## src/rtl/im_loader.sv

```systemverilog
// Byte-stream instruction-memory loader: assembles big-endian 16-bit words from a
// valid/ready byte channel and writes them to consecutive addresses while stalling the CPU.
module im_loader #(
  parameter int MAX_WORDS = 1024,
  parameter int AW        = 10
) (
  input  logic          clk,
  input  logic          rst,
  input  logic          start,
  input  logic          in_valid,
  input  logic [7:0]    in_data,
  output logic          in_ready,
  output logic          im_we,
  output logic [AW-1:0] im_waddr,
  output logic [15:0]   im_wdata,
  output logic          cpu_hold,
  output logic          done,
  output logic          err
);

  localparam logic [2:0] IDLE   = 3'd0;
  localparam logic [2:0] CNT_HI = 3'd1;
  localparam logic [2:0] CNT_LO = 3'd2;
  localparam logic [2:0] DAT_HI = 3'd3;
  localparam logic [2:0] DAT_LO = 3'd4;
  localparam logic [2:0] WRITE  = 3'd5;
  localparam logic [2:0] DONE   = 3'd6;
  localparam logic [2:0] ERR    = 3'd7;

  localparam logic [15:0] MAX_COUNT = 16'(MAX_WORDS);

  logic [2:0]  state;
  logic [2:0]  nextState;
  logic [15:0] count;
  logic [15:0] wordCnt;
  logic [7:0]  dataHi;
  logic        xfer;
  logic [15:0] fullCount;
  logic        lastWord;

  assign xfer      = in_valid && in_ready;
  assign fullCount = {count[15:8], in_data};
  assign lastWord  = (wordCnt + 16'd1) == count;

  // Next-state decode; outputs are registered from this so nothing leaks input-to-output.
  always_comb begin
    nextState = state;
    case (state)
      IDLE:   if (start) nextState = CNT_HI;
      CNT_HI: if (xfer) nextState = CNT_LO;
      CNT_LO: begin
        if (xfer) begin
          if (fullCount == 16'd0)
            nextState = DONE;
          else if (fullCount > MAX_COUNT)
            nextState = ERR;
          else
            nextState = DAT_HI;
        end
      end
      DAT_HI: if (xfer) nextState = DAT_LO;
      DAT_LO: if (xfer) nextState = WRITE;
      WRITE:  nextState = lastWord ? DONE : DAT_HI;
      DONE:   nextState = IDLE;
      ERR:    nextState = IDLE;
      default: nextState = IDLE;
    endcase
  end

  always_ff @(posedge clk) begin
    if (!rst) begin
      state    <= IDLE;
      in_ready <= 1'b0;
      im_we    <= 1'b0;
      im_waddr <= '0;
      im_wdata <= '0;
      cpu_hold <= 1'b0;
      done     <= 1'b0;
      err      <= 1'b0;
      count    <= '0;
      wordCnt  <= '0;
      dataHi   <= '0;
    end else begin
      state    <= nextState;
      in_ready <= (nextState == CNT_HI) || (nextState == CNT_LO) ||
                  (nextState == DAT_HI) || (nextState == DAT_LO);
      cpu_hold <= (nextState != IDLE);
      im_we    <= (nextState == WRITE);
      done     <= (nextState == DONE);

      if (state == IDLE && start)
        err <= 1'b0;
      else if (nextState == ERR)
        err <= 1'b1;

      case (state)
        IDLE: begin
          if (start) begin
            wordCnt  <= '0;
            im_waddr <= '0;
          end
        end
        CNT_HI: if (xfer) count[15:8] <= in_data;
        CNT_LO: if (xfer) count[7:0] <= in_data;
        DAT_HI: if (xfer) dataHi <= in_data;
        // The full word lands in im_wdata only when complete, so it is stable during WRITE.
        DAT_LO: if (xfer) im_wdata <= {dataHi, in_data};
        WRITE: begin
          wordCnt  <= wordCnt + 16'd1;
          im_waddr <= im_waddr + 1'b1;
        end
        default: ;
      endcase
    end
  end

endmodule

```

## config.mk

```make
export PLATFORM = asap7
export DESIGN_NAME = im_loader
export DESIGN_NICKNAME = d
export VERILOG_FILES = /design/src/rtl/im_loader.sv
export SDC_FILE = /design/constraint.sdc
export NUM_CORES = 1
export LEC_CHECK = 0
export BUFFER_PORTS_ARGS = -buffer_cell BUFx4_ASAP7_75t_R
export CORE_MARGIN = 1
export CORE_UTILIZATION = 55
export CORNER = BC
export CTS_BUF_LIST = BUFx8_ASAP7_75t_R
export DETAILED_ROUTE_END_ITERATION = 10
export GPL_TIMING_DRIVEN = 0
export PLACE_DENSITY = 0.77
export SETUP_SLACK_MARGIN = 50.0
export SLEW_MARGIN = 20
export SYNTH_ARGS = -nofsm -noshare
export SYNTH_HDL_FRONTEND = slang
export SYNTH_SLANG_ARGS = --single-unit
export TNS_END_PERCENT = 5
```

## constraint.sdc

```tcl
# times in ps, capacitances in fF
create_clock -name clk -period 310 [get_ports clk]
set_input_delay 0 -clock clk [delete_from_list [all_inputs] [get_ports clk]]
set_output_delay 0 -clock clk [all_outputs]
set_load 0.5 [all_outputs]
```

==> results.md, run 1 <==
- Highest-delay cell along the critical path: DFFHQNx1
- Period utilisation layout: 83.8%
- Share of final-layout standard cells stronger than drive strength 1: about 45%
- Final setup vio count: 0
- CP Capture Type: flip-flop
- Number of nets still failing antenna checks after routing: 0
- Final-stage net count: approximately 530
- Clock input transition at the sequential cells of the worst setup and hold paths: between 10 and 15 ps
- TritonCTS Sinks: 74
- Leading cell types by total area after synthesis: DFFHQNx1, OA211x2, NAND2x1
- Vias/cell: 6.88
- Peak clock frequency supported by timing: about 3900 MHz
- Max_cap viols: 0
- Clock tree from TritonCTS: built
- Peak ir drop on the vdd network: approximately 4.3 mV
- Startpoint type of the worst setup path: flip-flop
- Post-layout minimum cycle time: between 200 and 300 ps
- Kind of cell with the highest combined delay on the critical path: simple AND/OR/NAND/NOR gates
- Vias in the first global route: 3,869
- Number of buffers and inverters on the critical path: 2
- Outcome: completed
- Hold Vio Cnt, Final: 0
- Wire length of the first global-routing pass: 1850 um
- Reg-to-reg slack, setup: a little over 50 ps
- Buffer type at the clock tree root: BUFx8
- Antenna Cells: 0
- Total wire length after detailed routing: 1150 um
- Count of vias placed by the detailed router: just over 4,000
- Later-pin clock latency in the skew report: 41 ps
- TritonCTS Buffers: 9
- DR DRC count: 0
- Hold/Removal Path Class: in -> reg
- Detailed Route Iter0 Violations: 81
- Sequential share of power: between 50% and 60%
- RR Endpoint: done$_SDFF_PN0_
- P&R area growth vs syn: 21.5%
- Area of all placed cells without fillers: 67.5 um^2
- Core box area: between 90 and 100 um^2
- Cell type with the highest aggregate area in the netlist: DFFHQNx1
- Number of placed I/O pins: 43
- Worst Path Class, Setup: reg -> reg
- Cell count of the worst reg-to-reg path: 10
- Crit-path cells: BUFx6f > OR4x1 > BUFx6f > OR4x1 > OR2x2 > XNOR2x1 > AND5x2 > AND4x1 > OA21x2 > AND3x1
- Largest stage delay, worst path: 38 ps
- Setup repair after global routing missed its margin: true
- Number of cell rows: 36
- Critical path depth in cells: 10
- Number of levels in the clock H-tree: 3
- WP data required: around 340 ps
- Synth cell types: 32
- Internal power: roughly 550 uW
- Power density relative to cell area: between 10,000 and 15,000 nW/um^2
- Total routing resource utilization after global routing: 9.78%
- Reg-to-reg critical path startpoint: wordCnt[0]$_SDFFE_PN0P_
- Placed instance area: roughly 62 um^2
- Clock network power share: between 30 and 40%
- Number of port buffers: 42
- Pin count of the biggest net entering global routing: 13
- FF+latch count, synth: 74
- Transition time at the pin with the least slew margin: approximately 51 ps
- HPWL reported at the end of detailed placement: ~800 um
- Final slew viol count: 0
- Maximum clock skew at final layout: 2.84 ps
- Endpoint arrival time on the critical path: around 300 ps
- Average wire per standard cell: 1.92 um
- Clock buffer depth: 2
- Netlist area before placement: around 56 um^2
- Setup TNS: 0 ps
- Area of the die: 145 um^2
- Relative slew margins: between 80% and 90%
- Synth async-reset ratio: 0%
- Grt ovf: 0
- Switching share of total power: between 20% and 30%
- Synthesized area per cell: ~0.13 um^2
- Top cell type's share of synthesized area: roughly two fifths
- Sequential-to-total area share from yosys stat: 38.9%
- Reported net switching power: between 150 and 200 uW
- Horiz. Die Dim: roughly 12 um
- Worst-path maximum fanout: 7
- Leakage power: ~0.048 uW
- End point of the critical path: done$_SDFF_PN0_
- Net Count, Synth: 444
- Crit path from: wordCnt[0]$_SDFFE_PN0P_
- Routability cong.: 0.576
- Vertical extent of the die: approximately 12 um
- Combinational group share of total power: under 10%
- Number of instances in the synthesized netlist: ~430
- Initial Utilization: a little under three fifths
- Synth warn: 1
- Router iterations before antenna repair: 4
- Leading register cell type out of synthesis: DFFHQNx1
[power groups by stage]
stage	registers (uW)	clock network, uW	logic (uW)
floorplan	380	0	44.3
global placement	381	0	59.8
detailed placement	381	0	60.1
CTS	370	289	66.3
global route	369	302	70.0
finish	369	289	67.0
[tightest hold or removal path: cells and delay by family]
kind	cells	cell delay (ps)
buffers and inverters	2	30
AO/OA/AOI/OAI	1	22
[cells in the final DEF (no fill, tap or decap), types with 15 or more instances in the layout]
cell and instances:
OR3x1 22, DFFHQNx1 69, OR2x2 15, BUFx4 42, INVx1 54, NOR2x1 18
OA211x2 46, BUFx3 16, XNOR2x2 16, NAND2x1 47, AO21x1 18, OA21x2 15
BUFx2 39
[routing by layer]
metal  GRT usage, %  wire [um]
M7                0          0
M6                0          0
M5             2.16         20
M4             3.34        115
M3             19.6        574
M2             22.4        437
[sequential cells by signal (all words and copies together), names as in the netlist]
register / count
err: 1
count: 16
im_wdata: 16
wordCnt: 16
dataHi: 8
cpu_hold: 1
im_we: 1
in_ready: 1
state: 3
im_waddr: 10
done: 1
[final cells by class]
class	instances	area [um^2]
Buffer	23	1.82
Clock buffer	10	1.75
Clock inverter	6	0.379
Fill cell	488	29.6
Inverter	54	2.36
Multi-Input combinational cell	281	30.1
Sequential cell	74	21.7
Tap cell	72	2.10
Timing Repair Buffer	78	7.29
[worst min-delay path by stage]
stage / to / from / slack [ps] / cells after the start
floorplan: count[0]$_SDFFE_PN0P_ / in_data[0] / 11 / 1
global placement: count[14]$_SDFFE_PN0P_ / in_data[6] / 31 / 2
detailed placement: count[14]$_SDFFE_PN0P_ / in_data[6] / 31 / 2
CTS: count[1]$_SDFFE_PN0P_ / in_data[1] / 0.1 / 3
global route: dataHi[4]$_SDFFE_PN0P_ / in_data[4] / 0.3 / 3
finish: count[3]$_SDFFE_PN0P_ / in_data[3] / 1 / 3
[synth_stat cells, drive strengths merged (11+ instances only)]
master	n
NAND2	47
DFFHQN	74
XNOR2	17
OA211	46
AND2	11
OA21	15
AO21	19
OR2	15
BUF	23
NOR2	18
OR3	23
INV	54
[timing repair]
action                                 CTS  global route
setup endpoints to repair                5             4
pin swaps                                8             2
endpoints found under the hold margin   27             2
hold buffers                            16             2
setup buffers                           15             3
resized for setup                        5             0
[cells by family after synthesis]
group	Yosys count	synth area share, %
AND/OR/NAND/NOR	149	24.8
AO/OA/AOI/OAI	108	21.8
buffers and inverters	77	7.53
flip-flops	74	38.9
XOR/XNOR	24	6.98
[metrics by stage]
stage | power [uW] | hold WS, ps | util (%) | std cells | setup slack (ps)
after floorplan | 424 | 11.1 | - | 432 | 40.0
after global placement | 441 | 31.2 | 64.0 | 546 | 26.1
after detailed placement | 441 | 31.2 | 64.0 | 546 | 25.2
after CTS | 725 | 0.109 | 69.1 | 593 | 48.5
after global routing | 741 | 0.250 | 69.5 | 598 | 45.3
final | 726 | 1.26 | 69.5 | 598 | 50.3
(Power assumes the default switching activity.)
==> inputs of run 2 (changes only) <==
==> constraint.sdc (replaced) <==
# times in ps, capacitances in fF
create_clock -name clk -period 260 [get_ports clk]
set_input_delay 0 -clock clk [delete_from_list [all_inputs] [get_ports clk]]
set_output_delay 0 -clock clk [all_outputs]
set_load 0.5 [all_outputs]
==> run 2 against run 1 <==
Net effect: clock skew rose by 0.12 ps; final cell count did not move; worst hold slack barely moved; count of clock-buffer cells in the layout did not move; sequential cell count did not move; routed wire length barely moved.
==> results.md, run 2 (synthesized netlist as in run 1, its figures left out) <==
- Hold Vio Cnt, Final: 0 (unchanged)
- Startpoint type of the worst setup path: flip-flop
- Router iterations before antenna repair: 4 (unchanged)
- Reg-to-reg critical path startpoint: wordCnt[0]$_SDFFE_PN0P_
- Core box area: 97.1 um^2 (unchanged)
- Internal power: 658 uW (+19%)
- Pin count of the biggest net entering global routing: 13 (unchanged)
- Most frequent standard cell in the layout excluding fill and tap cells: DFFHQNx1
- Total routing resource utilization after global routing: 9.78% (unchanged)
- DR DRC count: 0 (unchanged)
- Average wire per standard cell: 1.92 um (about the same)
- Final slew viol count: 0 (unchanged)
- Reported net switching power: 206 uW (+18%)
- Number of cell rows: 36 (unchanged)
- HPWL reported at the end of detailed placement: 802 um (unchanged)
- Worst-path maximum fanout: 7 (unchanged)
- Peak ir drop on the vdd network: 5.13 mV (+19%)
- Switching share of total power: 23.9% (-0.11 points)
- Hold/Removal Path Class: in -> reg
- P&R area growth vs syn: 21.6% (about the same)
- Outcome: completed
- Detailed Route Iter0 Violations: 106 (+31%)
- Biggest regs: count (16), im_wdata (16), wordCnt (16)
- Peak clock frequency supported by timing: 3850 MHz (about the same)
- Number of levels in the clock H-tree: 3 (unchanged)
- Final-stage net count: 533 (unchanged)
- Area of the die: 145 um^2 (unchanged)
- Setup repair after global routing missed its margin: true
- Share of final-layout standard cells stronger than drive strength 1: 45.2% (+0.19 points)
- Final core utilization: 69.5% (about the same)
- Clock network power share: 39.8% (about the same)
- Leakage power: 0.0481 uW (about the same)
- Number of port buffers: 42 (unchanged)
- Vertical extent of the die: 12.0 um (unchanged)
- Post-layout minimum cycle time: 260 ps (+0.0999 ps)
- Crit path from: wordCnt[0]$_SDFFE_PN0P_
- Vias/cell: 6.90 (+0.19%)
- Wire length of the first global-routing pass: 1850 um (unchanged)
- Buffer type at the clock tree root: BUFx8
- Top library cells by usage in the layout, fill and taps aside: DFFHQNx1, INVx1, NAND2x1, OA211x2, BUFx4
- Count of vias placed by the detailed router: 4,124 (+0.19%)
- Number of filler instances in the final layout: 487 (-0.20%)
- Highest-delay cell along the critical path: DFFHQNx1
- Maximum clock skew at final layout: 2.96 ps (+0.124 ps)
- Clock buffer depth: 2 (unchanged)
- Total wire length after detailed routing: 1150 um (about the same)
- Crit-path cells: BUFx6f > OR4x1 > BUFx6f > OR4x1 > OR2x2 > XNOR2x1 > AND5x2 > AND4x1 > OA21x2 > AND3x1
- Initial Utilization: 57.2% (unchanged)
- Power density relative to cell area: 12,800 nW/um^2 (+19%)
- Vias in the first global route: 3,870 (+0.026%)
- Later-pin clock latency in the skew report: 41 ps (about the same)
- Endpoint arrival time on the critical path: 293 ps (about the same)
- Antenna Cells: 0 (unchanged)
- Horiz. Die Dim: 12.0 um (unchanged)
- CP Capture Type: flip-flop
- Period utilisation layout: 99.9% (+16 points)
- TritonCTS Sinks: 74 (unchanged)
- Grt ovf: 0 (unchanged)
- Worst Path Class, Setup: reg -> reg
- Hold Crit Start: in_data[3]
- Post-route worst hold slack: 1.29 ps (+0.0257 ps)
- WP data required: 293 ps (-50 ps)
- Final setup vio count: 0 (unchanged)
- Clock input transition at the sequential cells of the worst setup and hold paths: 12 ps (about the same)
- Number of nets still failing antenna checks after routing: 0 (unchanged)
- TritonCTS Buffers: 9 (unchanged)
- Clock tree from TritonCTS: built
- Sequential share of power: 51.0% (about the same)
- Transition time at the pin with the least slew margin: 51.6 ps (+0.520 ps)
- Combinational group share of total power: 9.2% (about the same)
- Routability cong.: 0.576 (unchanged)
- Largest stage delay, worst path: 38 ps (about the same)
- Non-filler cells, final: 598 (unchanged)
- Number of placed I/O pins: 43 (unchanged)
- Relative slew margins: 83.9% (-0.16 points)
- Placed Cells: 546 (unchanged)
- Max_cap viols: 0 (unchanged)
run 2: cell count changes in the layout (fill, tap and decap cells not counted):
| cell | previous run | this run |
|---|---|---|
| OR4x1 | 10 | 9 |
| OR4x2 | 0 | 1 |
run 2: worst max-delay path: cells and delay by family (launching register included):
kind	cells	cell delay, ps
buffers and inverters	2	33
AND/OR/NAND/NOR	6	150
flip-flops	1	38
AO/OA/AOI/OAI	1	17
XOR/XNOR	1	11
run 2: final cells by class:
cell class	count	area, um^2	area share [%]
buffer	23	1.82	2.70
clock buffer	10	1.75	2.59
clock inverter	6	0.379	0.562
inverter	54	2.36	3.50
multi-input combinational	281	30.2	44.7
sequential	74	21.7	32.1
tap	72	2.10	3.11
timing repair buffer	78	7.29	10.8
run 2: repair_timing:
| action | CTS | global route |
|---|---|---|
| setup buffers | 15 | 3 |
| endpoints found under the setup margin | 7 | 12 |
| gates resized for setup | 5 | 1 |
| endpoints found under the hold margin | 27 | 2 |
| hold buffers | 16 | 2 |
| pin swaps | 11 | 7 |
run 2: through the flow:
stage               power [uW]  setup WS, ps  cell area, um^2  setup TNS, ps
floorplan                  506         -10.0             55.7          -13.7
global placement           525         -23.9             62.1          -62.7
detailed placement         526         -24.8             62.1          -67.9
CTS                        865         -1.54             67.1          -1.54
global route               883         -4.51             67.5          -11.3
finish                     864         0.194             67.5              0
run 2: per-layer routing:
| metal | up-vias | GRT usage, % | routed length (um) |
|---|---|---|---|
| M1 | 1654 | - | - |
| M3 | 231 | 19.6 | 568 |
| M4 | 27 | 3.34 | 115 |
| M2 | 2212 | 22.4 | 443 |
| M6 | 0 | 0 | 0 |
| M7 | - | 0 | 0 |
| M5 | 0 | 2.16 | 19 |
run 2: path summary, 6_finish.rpt:
check	endpoint	slack, ps	depth (start not counted)
max	done$_SDFF_PN0_	0.2	10
min	count[3]$_SDFFE_PN0P_	1	3
max reg2reg	done$_SDFF_PN0_	0.2	10
min reg2reg	err$_SDFFE_PP0P_	43	2
run 2: power by group through the flow:
stage          registers [uW]  clock network (uW)  logic, uW
3_5_place_dp              454                   0       71.7
2_1_floorplan             453                   0       52.8
5_1_grt                   440                 360       83.4
3_3_place_gp              454                   0       71.3
4_1_cts                   441                 345       79.0
6_report                  441                 344       79.8
==> inputs of run 3 (changes only) <==
--- a/config.mk
+++ b/config.mk
@@ -5,14 +5,14 @@
 export SDC_FILE = /design/constraint.sdc
 export NUM_CORES = 1
 export LEC_CHECK = 0
-export BUFFER_PORTS_ARGS = -buffer_cell BUFx4_ASAP7_75t_R
-export CORE_MARGIN = 1
+export CORE_MARGIN = 1.5
 export CORE_UTILIZATION = 55
 export CORNER = BC
 export CTS_BUF_LIST = BUFx8_ASAP7_75t_R
 export DETAILED_ROUTE_END_ITERATION = 10
+export DONT_BUFFER_PORTS = 1
 export GPL_TIMING_DRIVEN = 0
-export PLACE_DENSITY = 0.77
+export PLACE_DENSITY = 0.73
 export SETUP_SLACK_MARGIN = 50.0
 export SLEW_MARGIN = 20
 export SYNTH_ARGS = -nofsm -noshare
==> run 3 against run 2 <==
Net effect: the flow now finishes with violations (negative setup slack); clock power rose by 1%; global-route usage is 1.1 points lower; sequential power barely moved; critical path depth is the same; clock skew shrank 0.14 ps; non-clock buffer count decreased by 22; die area rose by 17%; power about the same; via count grew 0.56%; combinational power fell by 6.5%; critical endpoint unchanged; largest cell class unchanged.
==> results.md, run 3 (synthesized netlist as in run 1, its figures left out) <==
- Antenna Cells: 0 (unchanged)
- Most frequent standard cell in the layout excluding fill and tap cells: DFFHQNx1
- Worst-case setup slack after placement: -24.9 ps (-0.115 ps)
- Non-filler cells, final: 576 (-3.7%)
- Leakage power: 0.0451 uW (-6.1%)
- Vias in the first global route: 3,760 (-2.8%)
- Transition time at the pin with the least slew margin: 53.6 ps (+1.99 ps)
- Final-stage net count: 511 (-4.1%)
- Peak ir drop on the vdd network: 5.62 mV (+9.5%)
- Placed Cells: 504 (-7.7%)
- Buffer type at the clock tree root: BUFx8
- Relative slew margins: 83.3% (-0.62 points)
- Final core utilization: 66.7% (-2.8 points)
- Number of nets still failing antenna checks after routing: 0 (unchanged)
- Count of vias placed by the detailed router: 4,147 (+0.56%)
- Reg-to-reg slack, setup: -1 ps (about the same)
- Clock buffer depth: 2 (unchanged)
- Peak clock frequency supported by timing: 3830 MHz (-0.56%)
- Clock network power share: 40.4% (+0.6 points)
- DR DRC count: 0 (unchanged)
- Period utilisation layout: 100% (+0.57 points)
- Endpoint arrival time on the critical path: 295 ps (+2 ps)
- Top library cells by usage in the layout, fill and taps aside: DFFHQNx1, BUFx2, INVx1, NAND2x1, OA211x2
- Post-layout minimum cycle time: 261 ps (+1.47 ps)
- Startpoint type of the worst setup path: flip-flop
- Number of placed I/O pins: 43 (unchanged)
- Max_cap viols: 0 (unchanged)
- Violated checks: negative setup slack
- Worst Path Class, Setup: reg -> reg
- Power density relative to cell area: 13,300 nW/um^2 (+4.2%)
- P&R area growth vs syn: 16.7%
- Combinational group share of total power: 8.6% (-0.6 points)
- Detailed Route Iter0 Violations: 126 (+19%)
- Total routing resource utilization after global routing: 8.69% (-1.1 points)
- Switching share of total power: 24.3% (+0.43 points)
- Outcome: finished with violations
- Clock input transition at the sequential cells of the worst setup and hold paths: 14 ps (+2 ps)
- WP data required: 294 ps (about the same)
- Vertical extent of the die: 13.0 um (+8.3%)
- Number of port buffers: 0 (-100%)
- Clock tree from TritonCTS: built
- Final slew viol count: 0 (unchanged)
- Hold/Removal Path Class: in -> reg
- Internal power: 654 uW (-0.53%)
- Number of levels in the clock H-tree: 3 (unchanged)
- Average wire per standard cell: 2.04 um (+6.4%)
- Placed instance area: 57.8 um^2 (-6.9%)
- Final setup vio count: 2 (+2)
- Grt ovf: 0 (unchanged)
- Router iterations before antenna repair: 3 (-1)
- Total wire length after detailed routing: 1170 um (+2.4%)
- HPWL reported at the end of detailed placement: 798 um (-0.52%)
- Worst-path maximum fanout: 7 (unchanged)
- Routability cong.: 0.546 (-5.2%)
- Biggest regs: count (16), im_wdata (16), wordCnt (16)
- Post-route worst hold slack: 6.77 ps (+5.48 ps)
- Maximum clock skew at final layout: 2.82 ps (-0.137 ps)
- Share of final-layout standard cells stronger than drive strength 1: 43.1% (-2.2 points)
- Horiz. Die Dim: 13.0 um (+8.3%)
- Crit-path cells: BUFx6f > OR4x1 > BUFx6f > OR4x1 > OR2x2 > XNOR2x1 > AND5x2 > AND4x1 > OA21x2 > AND3x1
- Pin count of the biggest net entering global routing: 13 (unchanged)
- Area of all placed cells without fillers: 64.8 um^2 (-4.0%)
- TritonCTS Buffers: 9 (unchanged)
- Initial Utilization: 57.2% (unchanged)
- Largest stage delay, worst path: 38 ps (about the same)
- Sequential share of power: 50.9% (about the same)
- Post-layout worst setup margin: -1.28 ps (-1.47 ps)
- Area of the die: 170 um^2 (+17%)
- Reported net switching power: 210 uW (+1.8%)
- Wire length of the first global-routing pass: 1870 um (+0.97%)
- Kind of cell with the highest combined delay on the critical path: simple AND/OR/NAND/NOR gates
- Highest-delay cell along the critical path: DFFHQNx1
- Later-pin clock latency in the skew report: 41 ps (about the same)
- Hold Vio Cnt, Final: 0 (unchanged)
- Core box area: 97.1 um^2 (unchanged)
- Number of cell rows: 36 (unchanged)
- Number of buffers and inverters on the critical path: 2 (unchanged)
- CP Capture Type: flip-flop
- Setup repair after global routing missed its margin: true
- TritonCTS Sinks: 74 (unchanged)
- Vias/cell: 7.20 (+4.4%)
[run 3: routing by layer]
metal	GRT usage [%]	wire (um)	share of wire (%)
M7	0	0	0
M6	0	0	0
M5	2.88	53	4.5
M2	19.7	453	39
M3	17.0	561	48
M4	2.84	105	8.9
[run 3: worst reg2reg max path: cells and delay by family, from the launching register on]
family          cells  stage delay (ps)
compound gates      1               18
xor+xnor            1               11
simple gates        6              155
flops               1               38
buf+inv             2               34
[run 3: area by class of cell]
class	count	area [um^2]
tap	72	2.10
inverter	54	2.36
buffer	23	1.82
clock buffer	10	1.75
sequential	74	21.7
timing repair buffer	56	4.43
clock inverter	6	0.394
fill	486	32.3
multi-input combinational	281	30.3
[run 3: path summary, 6_finish.rpt]
kind	endpoint	startpoint	cells past startpoint
worst max register to register	done$_SDFF_PN0_	wordCnt[0]$_SDFFE_PN0P_	10
worst min-delay path	count[2]$_SDFFE_PN0P_	in_data[2]	4
worst min register to register	err$_SDFFE_PP0P_	err$_SDFFE_PP0P_	2
worst max-delay path	done$_SDFF_PN0_	wordCnt[0]$_SDFFE_PN0P_	10
[run 3: per-stage QoR]
step / power [uW] / TNS (ps)
final: 864 / -1.73
after global placement: 513 / -69.5
after detailed placement: 513 / -65.2
after global routing: 880 / -27.2
after floorplan: 506 / -13.7
after CTS: 865 / -3.15
[run 3: timing repair]
item,4_1_cts,5_1_grt
resized for setup,4,6
pin swaps,11,8
endpoints found under the setup margin,7,14
setup buffers,19,1
hold buffers,36,0
hold endpoints to repair,53,0
[run 3: power by group through the flow]
| stage | sequential (uW) | combinational (uW) | clock, uW |
|---|---|---|---|
| after global routing | 440 | 77.5 | 362 |
| after global placement | 454 | 59.0 | 0 |
| after detailed placement | 454 | 59.2 | 0 |
| after floorplan | 453 | 52.8 | 0 |
| final | 440 | 74.6 | 349 |
| after CTS | 441 | 73.9 | 350 |
